`config.mk`:
```
export PLATFORM = asap7
export DESIGN_NAME = instruction_loader
export DESIGN_NICKNAME = d
export VERILOG_FILES = /design/src/rtl/loader_pkg.sv /design/src/rtl/loader_word_packer.sv /design/src/rtl/instruction_loader.sv
export SDC_FILE = /design/constraint.sdc
export NUM_CORES = 1
export LEC_CHECK = 0
export BUFFER_PORTS_ARGS = -buffer_cell BUFx2_ASAP7_75t_R
export CORE_ASPECT_RATIO = 0.5
export CORE_MARGIN = 3
export CORE_UTILIZATION = 61
export CORNER = TC
export CTS_BUF_LIST = BUFx2_ASAP7_75t_R
export DETAILED_ROUTE_END_ITERATION = 12
export GPL_TIMING_DRIVEN = 0
export PLACE_DENSITY = 0.84
export SYNTH_ARGS = -nofsm -noshare
export SYNTH_HDL_FRONTEND = slang
export SYNTH_SLANG_ARGS = --single-unit
```
`constraint.sdc`:
```
# times in ps, capacitances in fF
create_clock -name clock -period 670 [get_ports clock]
set_input_delay 167.5 -clock clock [delete_from_list [all_inputs] [get_ports clock]]
set_output_delay 167.5 -clock clock [all_outputs]
set_load 0.5 [all_outputs]
```
`src/rtl/loader_pkg.sv`:
```
// Shared definitions for the instruction loader.
//   loader_state_e : FSM state encoding (also exported on the debug port)
//   BYTES_PER_WORD : bytes per instruction word at the default 32-bit width
//   CHECKSUM_W     : width of the running modulo-256 checksum
//   bytes_per_word : bytes per word for an arbitrary word width
package loader_pkg;

  typedef enum logic [2:0] {
    IDLE    = 3'd0,
    RECEIVE = 3'd1,
    WRITE   = 3'd2,
    CHECK   = 3'd3,
    FINISH  = 3'd4
  } loader_state_e;

  localparam int DEFAULT_DATA_WIDTH = 32;
  localparam int BYTES_PER_WORD     = DEFAULT_DATA_WIDTH / 8;
  localparam int CHECKSUM_W         = 8;

  function automatic int bytes_per_word(input int data_width);
    return data_width / 8;
  endfunction

endpackage

```
`src/rtl/loader_word_packer.sv`:
```
// Packs accepted bytes MSB-first into one instruction word.
//   clock, reset     : system clock, synchronous active-high reset
//   clear_i          : drop any partial word and restart at byte 0
//   shift_i          : a byte is accepted this cycle
//   byte_i           : the accepted byte
//   word_next_o      : the word including byte_i (valid while shift_i is high)
//   complete_o       : byte_i is the last byte of the current word
module loader_word_packer
  import loader_pkg::*;
#(
  parameter int DATA_WIDTH = 32
) (
  input  logic                  clock,
  input  logic                  reset,
  input  logic                  clear_i,
  input  logic                  shift_i,
  input  logic [7:0]            byte_i,
  output logic [DATA_WIDTH-1:0] word_next_o,
  output logic                  complete_o
);

  localparam int BPW = bytes_per_word(DATA_WIDTH);
  localparam int IW  = (BPW > 1) ? $clog2(BPW) : 1;

  logic [DATA_WIDTH-1:0] word_q, word_d;
  logic [IW-1:0]         idx_q, idx_d;

  // Shift form works for any multiple of 8, including a single-byte word.
  assign word_next_o = (word_q << 8) | DATA_WIDTH'(byte_i);
  assign complete_o  = shift_i && (idx_q == IW'(BPW - 1));

  always_comb begin
    word_d = word_q;
    idx_d  = idx_q;
    if (clear_i) begin
      word_d = '0;
      idx_d  = '0;
    end else if (shift_i) begin
      word_d = word_next_o;
      idx_d  = complete_o ? '0 : idx_q + 1'b1;
    end
  end

  always_ff @(posedge clock) begin
    if (reset) begin
      word_q <= '0;
      idx_q  <= '0;
    end else begin
      word_q <= word_d;
      idx_q  <= idx_d;
    end
  end

endmodule

```
`src/rtl/instruction_loader.sv`:
```
// Byte-stream to instruction-RAM loader. Packs bytes into words, writes them
// to consecutive addresses from a latched base, then verifies a trailing
// modulo-256 checksum byte. An idle timeout aborts a stalled load.
//   clock, reset                 : system clock, synchronous active-high reset
//   start, base_address,
//   word_count                   : load request (sampled only in IDLE)
//   byte_in, byte_valid,
//   byte_ready                   : byte stream handshake
//   address, i_ram_input,
//   flag_write_i_ram             : registered RAM write port
//   busy, done, error            : status
//   state_dbg                    : current FSM state
//
// Handshake: a byte moves on a rising edge where byte_valid && byte_ready.
// byte_ready depends only on the state (high in RECEIVE and CHECK), never on
// byte_valid, so the source may hold byte_valid high for as long as it likes.
module instruction_loader
  import loader_pkg::*;
#(
  parameter int ADDR_WIDTH     = 10,
  parameter int DATA_WIDTH     = 32,
  parameter int TIMEOUT_CYCLES = 1000000
) (
  input  logic                  clock,
  input  logic                  reset,
  input  logic                  start,
  input  logic [ADDR_WIDTH-1:0] base_address,
  input  logic [ADDR_WIDTH-1:0] word_count,
  input  logic [7:0]            byte_in,
  input  logic                  byte_valid,
  output logic                  byte_ready,
  output logic [ADDR_WIDTH-1:0] address,
  output logic [DATA_WIDTH-1:0] i_ram_input,
  output logic                  flag_write_i_ram,
  output logic                  busy,
  output logic                  done,
  output logic                  error,
  output loader_state_e         state_dbg
);

  localparam int TW = $clog2(TIMEOUT_CYCLES + 1);

  loader_state_e         state_q, state_d;
  logic [ADDR_WIDTH-1:0] base_q, base_d;
  logic [ADDR_WIDTH-1:0] count_q, count_d;
  logic [ADDR_WIDTH-1:0] word_idx_q, word_idx_d;
  logic [CHECKSUM_W-1:0] csum_q, csum_d;
  logic [TW-1:0]         idle_q, idle_d;
  logic [ADDR_WIDTH-1:0] addr_q, addr_d;
  logic [DATA_WIDTH-1:0] data_q, data_d;
  logic                  wr_q, wr_d;
  logic                  done_q, done_d;
  logic                  error_q, error_d;

  logic                  accept;
  logic                  timeout_hit;
  logic [ADDR_WIDTH-1:0] word_idx_inc;
  logic                  pk_clear;
  logic                  pk_shift;
  logic [DATA_WIDTH-1:0] pk_word_next;
  logic                  pk_complete;

  assign byte_ready       = (state_q == RECEIVE) || (state_q == CHECK);
  assign busy             = (state_q == RECEIVE) || (state_q == WRITE) || (state_q == CHECK);
  assign address          = addr_q;
  assign i_ram_input      = data_q;
  assign flag_write_i_ram = wr_q;
  assign done             = done_q;
  assign error            = error_q;
  assign state_dbg        = state_q;

  assign accept       = byte_valid && byte_ready;
  // idle_q counts idle cycles already spent; this is the TIMEOUT_CYCLES-th.
  assign timeout_hit  = !accept && (idle_q == TW'(TIMEOUT_CYCLES - 1));
  assign word_idx_inc = word_idx_q + 1'b1;
  assign pk_shift     = (state_q == RECEIVE) && accept;

  loader_word_packer #(
    .DATA_WIDTH (DATA_WIDTH)
  ) u_packer (
    .clock       (clock),
    .reset       (reset),
    .clear_i     (pk_clear),
    .shift_i     (pk_shift),
    .byte_i      (byte_in),
    .word_next_o (pk_word_next),
    .complete_o  (pk_complete)
  );

  always_comb begin
    state_d    = state_q;
    base_d     = base_q;
    count_d    = count_q;
    word_idx_d = word_idx_q;
    csum_d     = csum_q;
    idle_d     = idle_q;
    addr_d     = addr_q;
    data_d     = data_q;
    wr_d       = 1'b0;
    done_d     = 1'b0;
    error_d    = error_q;
    pk_clear   = 1'b0;

    unique case (state_q)
      IDLE: begin
        if (start) begin
          base_d     = base_address;
          count_d    = word_count;
          word_idx_d = '0;
          csum_d     = '0;
          idle_d     = '0;
          error_d    = 1'b0;
          pk_clear   = 1'b1;
          state_d    = (word_count == '0) ? FINISH : RECEIVE;
        end
      end
      RECEIVE: begin
        if (accept) begin
          csum_d = csum_q + byte_in;
          idle_d = '0;
          // Load the write registers on the last byte so the strobe, address
          // and data all appear together during the WRITE cycle.
          if (pk_complete) begin
            wr_d    = 1'b1;
            addr_d  = base_q + word_idx_q;
            data_d  = pk_word_next;
            state_d = WRITE;
          end
        end else if (timeout_hit) begin
          error_d = 1'b1;
          state_d = FINISH;
        end else begin
          idle_d = idle_q + 1'b1;
        end
      end
      WRITE: begin
        word_idx_d = word_idx_inc;
        state_d    = (word_idx_inc == count_q) ? CHECK : RECEIVE;
      end
      CHECK: begin
        if (accept) begin
          idle_d = '0;
          if (byte_in != csum_q) error_d = 1'b1;
          state_d = FINISH;
        end else if (timeout_hit) begin
          error_d = 1'b1;
          state_d = FINISH;
        end else begin
          idle_d = idle_q + 1'b1;
        end
      end
      FINISH: begin
        done_d  = 1'b1;
        state_d = IDLE;
      end
      default: state_d = IDLE;
    endcase
  end

  always_ff @(posedge clock) begin
    if (reset) begin
      state_q    <= IDLE;
      base_q     <= '0;
      count_q    <= '0;
      word_idx_q <= '0;
      csum_q     <= '0;
      idle_q     <= '0;
      addr_q     <= '0;
      data_q     <= '0;
      wr_q       <= 1'b0;
      done_q     <= 1'b0;
      error_q    <= 1'b0;
    end else begin
      state_q    <= state_d;
      base_q     <= base_d;
      count_q    <= count_d;
      word_idx_q <= word_idx_d;
      csum_q     <= csum_d;
      idle_q     <= idle_d;
      addr_q     <= addr_d;
      data_q     <= data_d;
      wr_q       <= wr_d;
      done_q     <= done_d;
      error_q    <= error_d;
    end
  end

endmodule

```
==> results of run 1 <==
-- worst max-delay path: stages --
cell and delay (ps):
BUFx2 25, NAND2x1 20, FAx1 32, MAJx2 39
MAJx2 30, FAx1 37, MAJx2 34, MAJx2 24
XNOR2x2 36, OA21x2 25, NOR2x1 9, OA21x2 22
-- logic make-up (layout without fill, tap and decap cells) --
family	count (synthesis)	in the layout	share of synthesized area [%]
adder cells (fa/ha/maj)	18	18	3.10
AO/OA/AOI/OAI	154	154	18.9
buffers and inverters	138	251	8.33
flip-flops	132	132	41.5
AND/OR/NAND/NOR	209	209	20.3
XOR/XNOR	45	45	7.81
-- metrics by stage --
stage	setup WS [ps]	cells	total power, uW	cell area [um^2]
final	237	871	444	103
after floorplan	198	696	308	92.7
after CTS	241	871	445	103
after detailed placement	152	839	320	100
after global placement	155	839	320	100
after global routing	236	871	456	103
-- worst max-delay path by stage --
stage | end | slack [ps] | cells after the start
CTS | csum_q[7] | 241 | 12
global route | address[9] | 236 | 12
floorplan | csum_q[7] | 198 | 11
detailed placement | csum_q[7] | 152 | 12
global placement | csum_q[7] | 155 | 12
finish | csum_q[7] | 237 | 12
-- placed cells by master, fill, tap and decap left out, types with 8 or more instances in the layout --
cell type	instances
AO21x1	17
NAND2x1	82
OAI21x1	13
XNOR2x2	23
XOR2x2	20
DFFHQNx1	132
OR2x2	28
OA211x2	91
INVx1	92
OR4x1	10
NOR2x1	14
AND2x2	14
OR3x1	22
OA21x2	13
MAJx2	11
AND3x1	24
BUFx2	134
AOI21x1	8
-- cell type report --
cell class	instances	area (um^2)	area share (%)
repair buffers	81	5.90	5.72
multi-input cells	426	46.5	45.1
flip-flops and latches	132	38.5	37.3
inverters	93	4.08	3.95
plain buffers	45	3.65	3.53
well taps	62	1.81	1.75
clock buffers	17	1.24	1.20
clock inverters	15	1.55	1.50
-- Yosys cell counts (8+ instances only) --
cell type,number,share of area (%)
OA211x2,91,11
OA21x2,13,1.4
OR2x2,28,2.6
OR4x1,10,1.1
AOI21x1,8,1.0
XOR2x2,20,3.5
BUFx2,36,2.8
AND2x2,14,1.3
XNOR2x2,23,4.0
AND3x1,24,2.3
DFFHQNx1,132,42
OAI21x1,13,1.6
AO21x1,17,1.6
MAJx2,11,1.6
INVx1,92,4.3
OR3x1,22,2.1
NOR2x1,14,1.3
NAND2x1,82,7.7
-- where the power goes --
part	switching (uW)	internal [uW]	leakage, uW
combinational	30.3	31.4	0.0664
sequential	7.02	241	0.0291
clock	97.5	36.9	0.00273
-- per-layer routing --
metal | GRT usage (%) | wire, um | vias up
M5 | 2.31 | 92 | 0
M7 | 0 | 0 | -
M3 | 12.4 | 853 | 410
M6 | 0 | 0 | 0
M1 | - | - | 2514
M4 | 2.25 | 204 | 71
M2 | 14.8 | 731 | 3456
-- state kept, by name, summed over array words and instances, names as in the netlist --
register / cells
state_dbg: 3
base_q: 10
flag_write_i_ram: 1
idle_q: 20
csum_q: 8
count_q: 10
i_ram_input: 32
word_idx_q: 10
address: 10
u_packer.idx_q: 2
done: 1
u_packer.word_q: 24
error: 1
==> results.json, run 1 <==
{
  "worstPathRequired_ps": 739,
  "vias": 6451,
  "reg2reg_depth": 12,
  "r2r_setup_slack_ps": 247,
  "final.period_utilization_pct": 64.6,
  "slew_headroom_pct": 74.2,
  "dieArea_um2": 345,
  "fin_crit_ps": 433,
  "r2r-start": "word_idx_q[1]",
  "cts_setup_buffers": 0,
  "grt_pass1_wl_mm": 2.92,
  "final_core_util_pct": 70.9,
  "wire_per_inst_um": 2.16,
  "crit_path_max_fanout": 6,
  "ctsResizeCount": 0,
  "critPathLaunch": "byte_in[0]",
  "worstHoldPathCells": 2,
  "rsz0062_at_grt": "no",
  "setup_viol": 0,
  "fin_worst_skew_ps": 8.34,
  "avgViaCountPerCell": 7.41,
  "worstSkewPairLatency_ps": 85,
  "cts_max_path_buffers": 2,
  "overflow": 0,
  "whs_endpoint": "address[9]",
  "hpwl_mm": 1.47,
  "grt_pass1_vias": 5780,
  "num_antenna_cells": 0,
  "syn_area_um2": 92.7,
  "drc": 0,
  "yosysUniqueCellTypes": 36,
  "hp-class": "reg -> reg",
  "synth_ff_type": "DFFHQNx1",
  "hold_start": "address[9]",
  "rows": 31,
  "track_usage_pct": 6.54,
  "ant_nets": 0,
  "drive_gt1_share_pct": 44.9,
  "start_kind": "input pin",
  "clk_pin_slew_ps": 39,
  "holdWs_ps": 65.1,
  "die_h_um": 14.7,
  "cts_buffers": 17,
  "fmax_ghz": 2.31,
  "drt-total-wl_mm": 1.88,
  "crit_path_end_kind": "flip-flop",
  "n_fill_cell": 739,
  "ioPinCount": 82,
  "path_class": "in -> reg",
  "cts_hold_buf": 0,
  "synth-seq-cells": 132,
  "vdd_drop_max_mv": 1.32,
  "reg2reg_to": "address[9]",
  "cts_root_buf": "BUFx2",
  "syn_nets": 735,
  "worst_ep_arrival_time_ps": 501,
  "core_um2": 146,
  "avgSynthCellArea_um2": 0.133,
  "syn-instance-count": 696,
  "hold_viol": 0,
  "ys_seq_area_share_pct": 41.5,
  "powerDensity_nw_per_um2": 4310,
  "grt_max_degree": 17,
  "final_nets": 835,
  "port_buffers": 81,
  "initial_core_util_pct": 63.7,
  "setup_tns_ps": 0,
  "p_leak_uw": 0.0983,
  "first_pass_iters": 4,
  "outcome": "finished, final reports clean",
  "ctsHtreeMaxLevel": 4,
  "synthArstFlopShare_pct": 0,
  "cts_tree": "done",
  "first_iter_violations": 137,
  "yosys_warnings": 1,
  "die_x_um": 23.4,
  "cts.sinks": 132,
  "tightest_slew_ps": 82.7,
  "gp_congestion": 0.569,
  "drv_cap": 0,
  "synthToLayoutAreaGrowth_pct": 11.3,
  "drv_slew": 0
}
(Power assumes the default switching activity.)
==> run 2: changes to the inputs <==
--- a/config.mk
+++ b/config.mk
@@ -8,12 +8,12 @@
 export BUFFER_PORTS_ARGS = -buffer_cell BUFx2_ASAP7_75t_R
 export CORE_ASPECT_RATIO = 0.5
 export CORE_MARGIN = 3
-export CORE_UTILIZATION = 61
+export CORE_UTILIZATION = 55
 export CORNER = TC
 export CTS_BUF_LIST = BUFx2_ASAP7_75t_R
 export DETAILED_ROUTE_END_ITERATION = 12
 export GPL_TIMING_DRIVEN = 0
-export PLACE_DENSITY = 0.84
+export PLACE_DENSITY = 0.8
 export SYNTH_ARGS = -nofsm -noshare
 export SYNTH_HDL_FRONTEND = slang
 export SYNTH_SLANG_ARGS = --single-unit
==> constraint.sdc (replaced) <==
# times in ps, capacitances in fF
create_clock -name clock -period 390 [get_ports clock]
set_input_delay 97.5 -clock clock [delete_from_list [all_inputs] [get_ports clock]]
set_output_delay 97.5 -clock clock [all_outputs]
set_load 0.5 [all_outputs]
==> run 2 against run 1 <==
Effect of this change: via count fell by 0.78%; register-to-register slack lost 250 ps; count of clock-buffer cells in the layout grew 1; design area grew 0.64%; largest cell class unchanged; clock power increased by 63%; sequential share of layout area down 0.22 points; final cell count is 1.5% higher; die area up 7.2%; highest routed layer unchanged; hold slack got worse by 30 ps; utilization fell by 7.2 points; the flow now finishes with violations (negative setup slack).
==> results.json, run 2 (same netlist as run 1, synthesis figures left out) <==
{
  "wire_per_inst_um": 2.18,
  "ant_nets": 0,
  "dr_wl_m4_um": 187,
  "fin_worst_skew_ps": 7.55,
  "gp_congestion": 0.561,
  "critPathSlowestCell": "DFFHQNx1",
  "largest_reg_flops": 32,
  "m2_usage_pct": 13.7,
  "cts_root_buf": "BUFx2",
  "first_iter_violations": 169,
  "holdWs_ps": 34.7,
  "overflow": 0,
  "vdd_drop_max_mv": 2.16,
  "crit_path_max_fanout": 2,
  "hold_viol": 0,
  "drv_slew": 0,
  "start_kind": "flip-flop",
  "reg2reg_depth": 12,
  "r2r_setup_slack_ps": -0.1,
  "p_leak_uw": 0.100,
  "slew_headroom_pct": 74.3,
  "core_um2": 163,
  "track_usage_pct": 6.26,
  "first_pass_iters": 4,
  "reg2reg_to": "csum_q[7]",
  "powerDensity_nw_per_um2": 7230,
  "ctsHtreeMaxLevel": 4,
  "use_m4_pct": 2.32,
  "globalRoute.busiestLayer": "M2",
  "m3_usage_pct": 11.9,
  "worstSkewPairLatency_ps": 83,
  "vias": 6401,
  "drv_cap": 0,
  "layout_common_cells": "BUFx2, DFFHQNx1, INVx1, OA211x2, NAND2x1",
  "hp-class": "in -> reg",
  "path_class": "reg -> reg",
  "grt_pass1_vias": 5965,
  "crit_path_end_kind": "flip-flop",
  "whs_endpoint": "address[8]",
  "power_uw": 751,
  "rsz0062_at_grt": "yes",
  "cts_tree": "done",
  "initial_core_util_pct": 56.9,
  "wl_m2_um": 744,
  "setup_tns_ps": -0.127,
  "worstHoldPathCells": 3,
  "ioPinCount": 82,
  "finalWorstSetupSlack_ps": -0.127,
  "hpwl_mm": 1.49,
  "hold_start": "reset",
  "die_x_um": 24.4,
  "layout_commonest_cell": "BUFx2",
  "cts_max_path_buffers": 2,
  "grt_pass1_wl_mm": 3.00,
  "die_h_um": 15.2,
  "outcome": "finished with violations",
  "tightest_slew_ps": 82.2,
  "grt_max_degree": 17,
  "setup_viol": 1,
  "rows": 33,
  "violations": "negative setup slack",
  "worst_ep_arrival_time_ps": 462,
  "fmax_ghz": 2.56,
  "drt-total-wl_mm": 1.92,
  "r2r-start": "csum_q[0]",
  "path_cells": "INVx1, NAND2x1, FAx1, MAJx2, MAJx2, FAx1, MAJx2, MAJx2, XNOR2x2, OA21x2, NOR2x1, OA21x2",
  "port_buffers": 81,
  "avgViaCountPerCell": 7.24,
  "final_nets": 845,
  "cts_buffers": 17,
  "critPathMaxStageDelay_ps": 62,
  "cts.sinks": 132,
  "dieArea_um2": 370,
  "fin_crit_ps": 390,
  "final.period_utilization_pct": 100,
  "clk_pin_slew_ps": 38,
  "num_antenna_cells": 0,
  "worstPathRequired_ps": 462,
  "route.m3.wl_um": 879,
  "drc": 0,
  "synthToLayoutAreaGrowth_pct": 12.0,
  "drive_gt1_share_pct": 45.8,
  "cp_common_cell": "MAJx2"
}
[run 2: worst max path at each step]
stage	cells past startpoint	slack (ps)	end	start
2_1_floorplan	11	-12	csum_q[7]	byte_in[0]
3_3_place_gp	12	-56	csum_q[7]	byte_in[0]
3_5_place_dp	12	-59	csum_q[7]	byte_in[0]
4_1_cts	13	-0.2	address[9]	word_idx_q[0]
5_1_grt	12	-12	csum_q[7]	csum_q[0]
6_report	12	-0.1	csum_q[7]	csum_q[0]
[run 2: report_power, final]
| part | total (uW) | internal (uW) | leakage [uW] | switching, uW |
|---|---|---|---|---|
| clock | 218 | 60.8 | 0.00240 | 157 |
| combinational | 107 | 54.5 | 0.0685 | 52.5 |
| sequential | 427 | 415 | 0.0292 | 12.0 |
| total | 751 | 530 | 0.100 | 221 |
[run 2: stage by stage]
step / setup WS, ps / std cells / util, % / cell area, um^2
after global placement: -55.9 / 843 / 61.7 / 101
after detailed placement: -59.3 / 843 / 61.7 / 101
after floorplan: -12.4 / 696 / - / 92.8
after global routing: -11.6 / 884 / 63.7 / 104
after CTS: -0.240 / 880 / 63.5 / 104
final: -0.127 / 884 / 63.7 / 104
[run 2: routing by layer]
| metal | vias to the layer above | part of all wire (%) |
|---|---|---|
| M1 | 2535 | - |
| M2 | 3458 | 39 |
| M3 | 330 | 46 |
| M4 | 78 | 9.7 |
| M5 | 0 | 5.8 |
| M6 | 0 | 0 |
| M7 | - | 0 |
[run 2: critical path: cells and delay by family, from the launching register on]
kind | cells | cell delay, ps
adders and majority gates | 6 | 188
DFF | 1 | 62
AOI/OAI and AO/OA | 2 | 47
xor gates and xnor gates | 1 | 36
and+or+nand+nor | 2 | 29
buffers and inverters | 1 | 16
[run 2: area by class of cell]
class                   instances  area (um^2)
fillers                       851         59.2
multi-input cells             426         46.6
flip-flops and latches        132         38.5
repair buffers                 91         6.78
inverters                      93         4.10
plain buffers                  45         3.65
well taps                      66         1.92
clock buffers                  18         1.31
clock inverters                13         1.05
[run 2: timing repair]
| action | CTS | global route |
|---|---|---|
| gates resized for setup | 1 | 0 |
| endpoints found under the setup margin | 3 | 3 |
| pin swaps | 4 | 11 |
| hold buffers | 0 | 0 |
| setup buffers | 6 | 4 |
==> run 3: changes to the inputs <==
--- a/config.mk
+++ b/config.mk
@@ -6,14 +6,16 @@
 export NUM_CORES = 1
 export LEC_CHECK = 0
 export BUFFER_PORTS_ARGS = -buffer_cell BUFx2_ASAP7_75t_R
+export CELL_PAD_IN_SITES_DETAIL_PLACEMENT = 1
+export CELL_PAD_IN_SITES_GLOBAL_PLACEMENT = 1
 export CORE_ASPECT_RATIO = 0.5
 export CORE_MARGIN = 3
-export CORE_UTILIZATION = 55
+export CORE_UTILIZATION = 44
 export CORNER = TC
 export CTS_BUF_LIST = BUFx2_ASAP7_75t_R
 export DETAILED_ROUTE_END_ITERATION = 12
 export GPL_TIMING_DRIVEN = 0
-export PLACE_DENSITY = 0.8
+export PLACE_DENSITY_LB_ADDON = 0.05
 export SYNTH_ARGS = -nofsm -noshare
 export SYNTH_HDL_FRONTEND = slang
 export SYNTH_SLANG_ARGS = --single-unit
==> run 3 against run 2 <==
Effect of this change: the flow now finishes without violations; total power about the same; clock power about the same; global-route usage down 0.42 points; count of clock-buffer cells in the layout down 1; final cell count up 0.90%; via count down 0.84%; combinational power about the same; first-iteration DRC count down 12%; critical endpoint unchanged; largest cell class unchanged; largest power group unchanged.
==> results.json, run 3 (same netlist as run 1, synthesis figures left out) <==
{
  "pwr-share-clk_pct": 28.9,
  "drv_cap": 0,
  "dieArea_um2": 432,
  "hold_viol": 0,
  "combPwrFrac_pct": 14.4,
  "n_fill_cell": 1390,
  "tightest_slew_ps": 84.3,
  "fin_crit_ps": 384,
  "hp-class": "in -> reg",
  "p_int_uw": 528,
  "hold_start": "reset",
  "r2r_setup_slack_ps": 6,
  "layout_commonest_cell": "BUFx2",
  "cts_root_buf": "BUFx2",
  "largest_reg_flops": 32,
  "drive_gt1_share_pct": 45.8,
  "outcome": "finished, final reports clean",
  "crit_path_end_kind": "flip-flop",
  "track_usage_pct": 5.84,
  "grt_pass1_wl_mm": 3.20,
  "first_iter_violations": 149,
  "power_uw": 752,
  "path_class": "reg -> reg",
  "num_antenna_cells": 0,
  "vdd_drop_max_mv": 2.29,
  "dp.cells": 851,
  "cts_buffers": 17,
  "setup_viol": 0,
  "dr_wl_m4_um": 152,
  "final_nets": 844,
  "finalNonFillerCells": 892,
  "worstPathRequired_ps": 465,
  "rsz0062_at_grt": "yes",
  "core_um2": 204,
  "drv_slew": 0,
  "gp_congestion": 0.536,
  "port_buffers": 81,
  "holdWs_ps": 31.2,
  "rows": 37,
  "ctsHtreeMaxLevel": 4,
  "reg2reg_to": "csum_q[7]",
  "final.period_utilization_pct": 98.4,
  "p_leak_uw": 0.0998,
  "cts_max_path_buffers": 2,
  "p_sw_share_pct": 29.7,
  "wire_per_inst_um": 2.34,
  "drt-total-wl_mm": 2.08,
  "wl_m2_um": 923,
  "avgViaCountPerCell": 7.12,
  "die_x_um": 26.5,
  "worstHoldPathCells": 3,
  "grt_max_degree": 17,
  "final_core_util_pct": 50.9,
  "whs_endpoint": "address[8]",
  "power_frac_seq_pct": 56.7,
  "first_pass_iters": 3,
  "fmax_ghz": 2.60,
  "clk_pin_slew_ps": 39,
  "ioPinCount": 82,
  "reg2reg_depth": 12,
  "grt_pass1_vias": 5972,
  "overflow": 0,
  "initial_core_util_pct": 45.4,
  "hpwl_mm": 1.62,
  "worst_ep_arrival_time_ps": 459,
  "worstSkewPairLatency_ps": 86,
  "powerDensity_nw_per_um2": 7230,
  "die_h_um": 16.3,
  "r2r-start": "csum_q[0]",
  "cts.sinks": 132,
  "cts_tree": "done",
  "crit_path_max_fanout": 2,
  "drc": 0,
  "fin_worst_skew_ps": 7.53,
  "vias": 6347,
  "slew_headroom_pct": 73.7,
  "start_kind": "flip-flop",
  "ant_nets": 0,
  "layout_common_cells": "BUFx2, DFFHQNx1, INVx1, OA211x2, NAND2x1",
  "route.m3.wl_um": 909,
  "setup_tns_ps": 0,
  "switching_power_uw": 224,
  "synthToLayoutAreaGrowth_pct": 12.2
}
-- run 3: metrics by stage --
stage               setup WS [ps]  instance area (um^2)
detailed placement          -62.6                   101
finish                       6.08                   104
floorplan                   -12.4                  92.8
global route                -2.51                   104
CTS                         -4.90                   104
global placement            -59.5                   101
-- run 3: timing repair --
item	in CTS	in global routing
setup endpoints to repair	3	3
pin swaps	3	10
setup buffers	5	5
hold buffers	0	0
resized for setup	1	2
-- run 3: final cells by class --
type,count,area (um^2),share of cell area (%)
Buffer,44,3.50,3.36
Inverter,93,4.10,3.94
Sequential cell,132,38.5,37.0
Clock inverter,15,1.11,1.07
Timing Repair Buffer,91,6.84,6.57
Clock buffer,17,1.24,1.19
Tap cell,74,2.16,2.07
Multi-Input combinational cell,426,46.6,44.8
-- run 3: routing by layer --
layer  vias up  part of all wire (%)  global-route usage (%)
M1        2535                     -                       -
M2        3518                    44                    13.6
M3         226                    44                    10.6
M4          68                   7.3                    2.55
M5           0                   4.7                    1.86
M6           0                     0                       0
M7           -                     0                       0
-- run 3: worst max path at each step --
stage / to / slack [ps] / start / cells past startpoint
2_1_floorplan: csum_q[7] / -12 / byte_in[0] / 11
3_3_place_gp: csum_q[7] / -59 / byte_in[0] / 12
3_5_place_dp: csum_q[7] / -63 / byte_in[0] / 12
4_1_cts: csum_q[7] / -5 / csum_q[0] / 12
5_1_grt: csum_q[7] / -3 / csum_q[0] / 12
6_report: csum_q[7] / 6 / csum_q[0] / 12
-- run 3: power groups by stage --
stage / clock network [uW] / logic (uW) / registers, uW
floorplan: 0 / 85.9 / 444
global placement: 0 / 107 / 445
detailed placement: 0 / 107 / 445
CTS: 220 / 108 / 427
global route: 233 / 114 / 427
finish: 217 / 108 / 427
-- run 3: critical path, stage by stage (launching register included) --
cell and delay (ps):
DFFHQNx1 62, INVx1 16, NAND2x1 20, FAx1 30, MAJx2 37, MAJx2 29
FAx1 31, MAJx2 32, MAJx2 24, XNOR2x2 36, OA21x2 25, NOR2x1 10
OA21x2 22
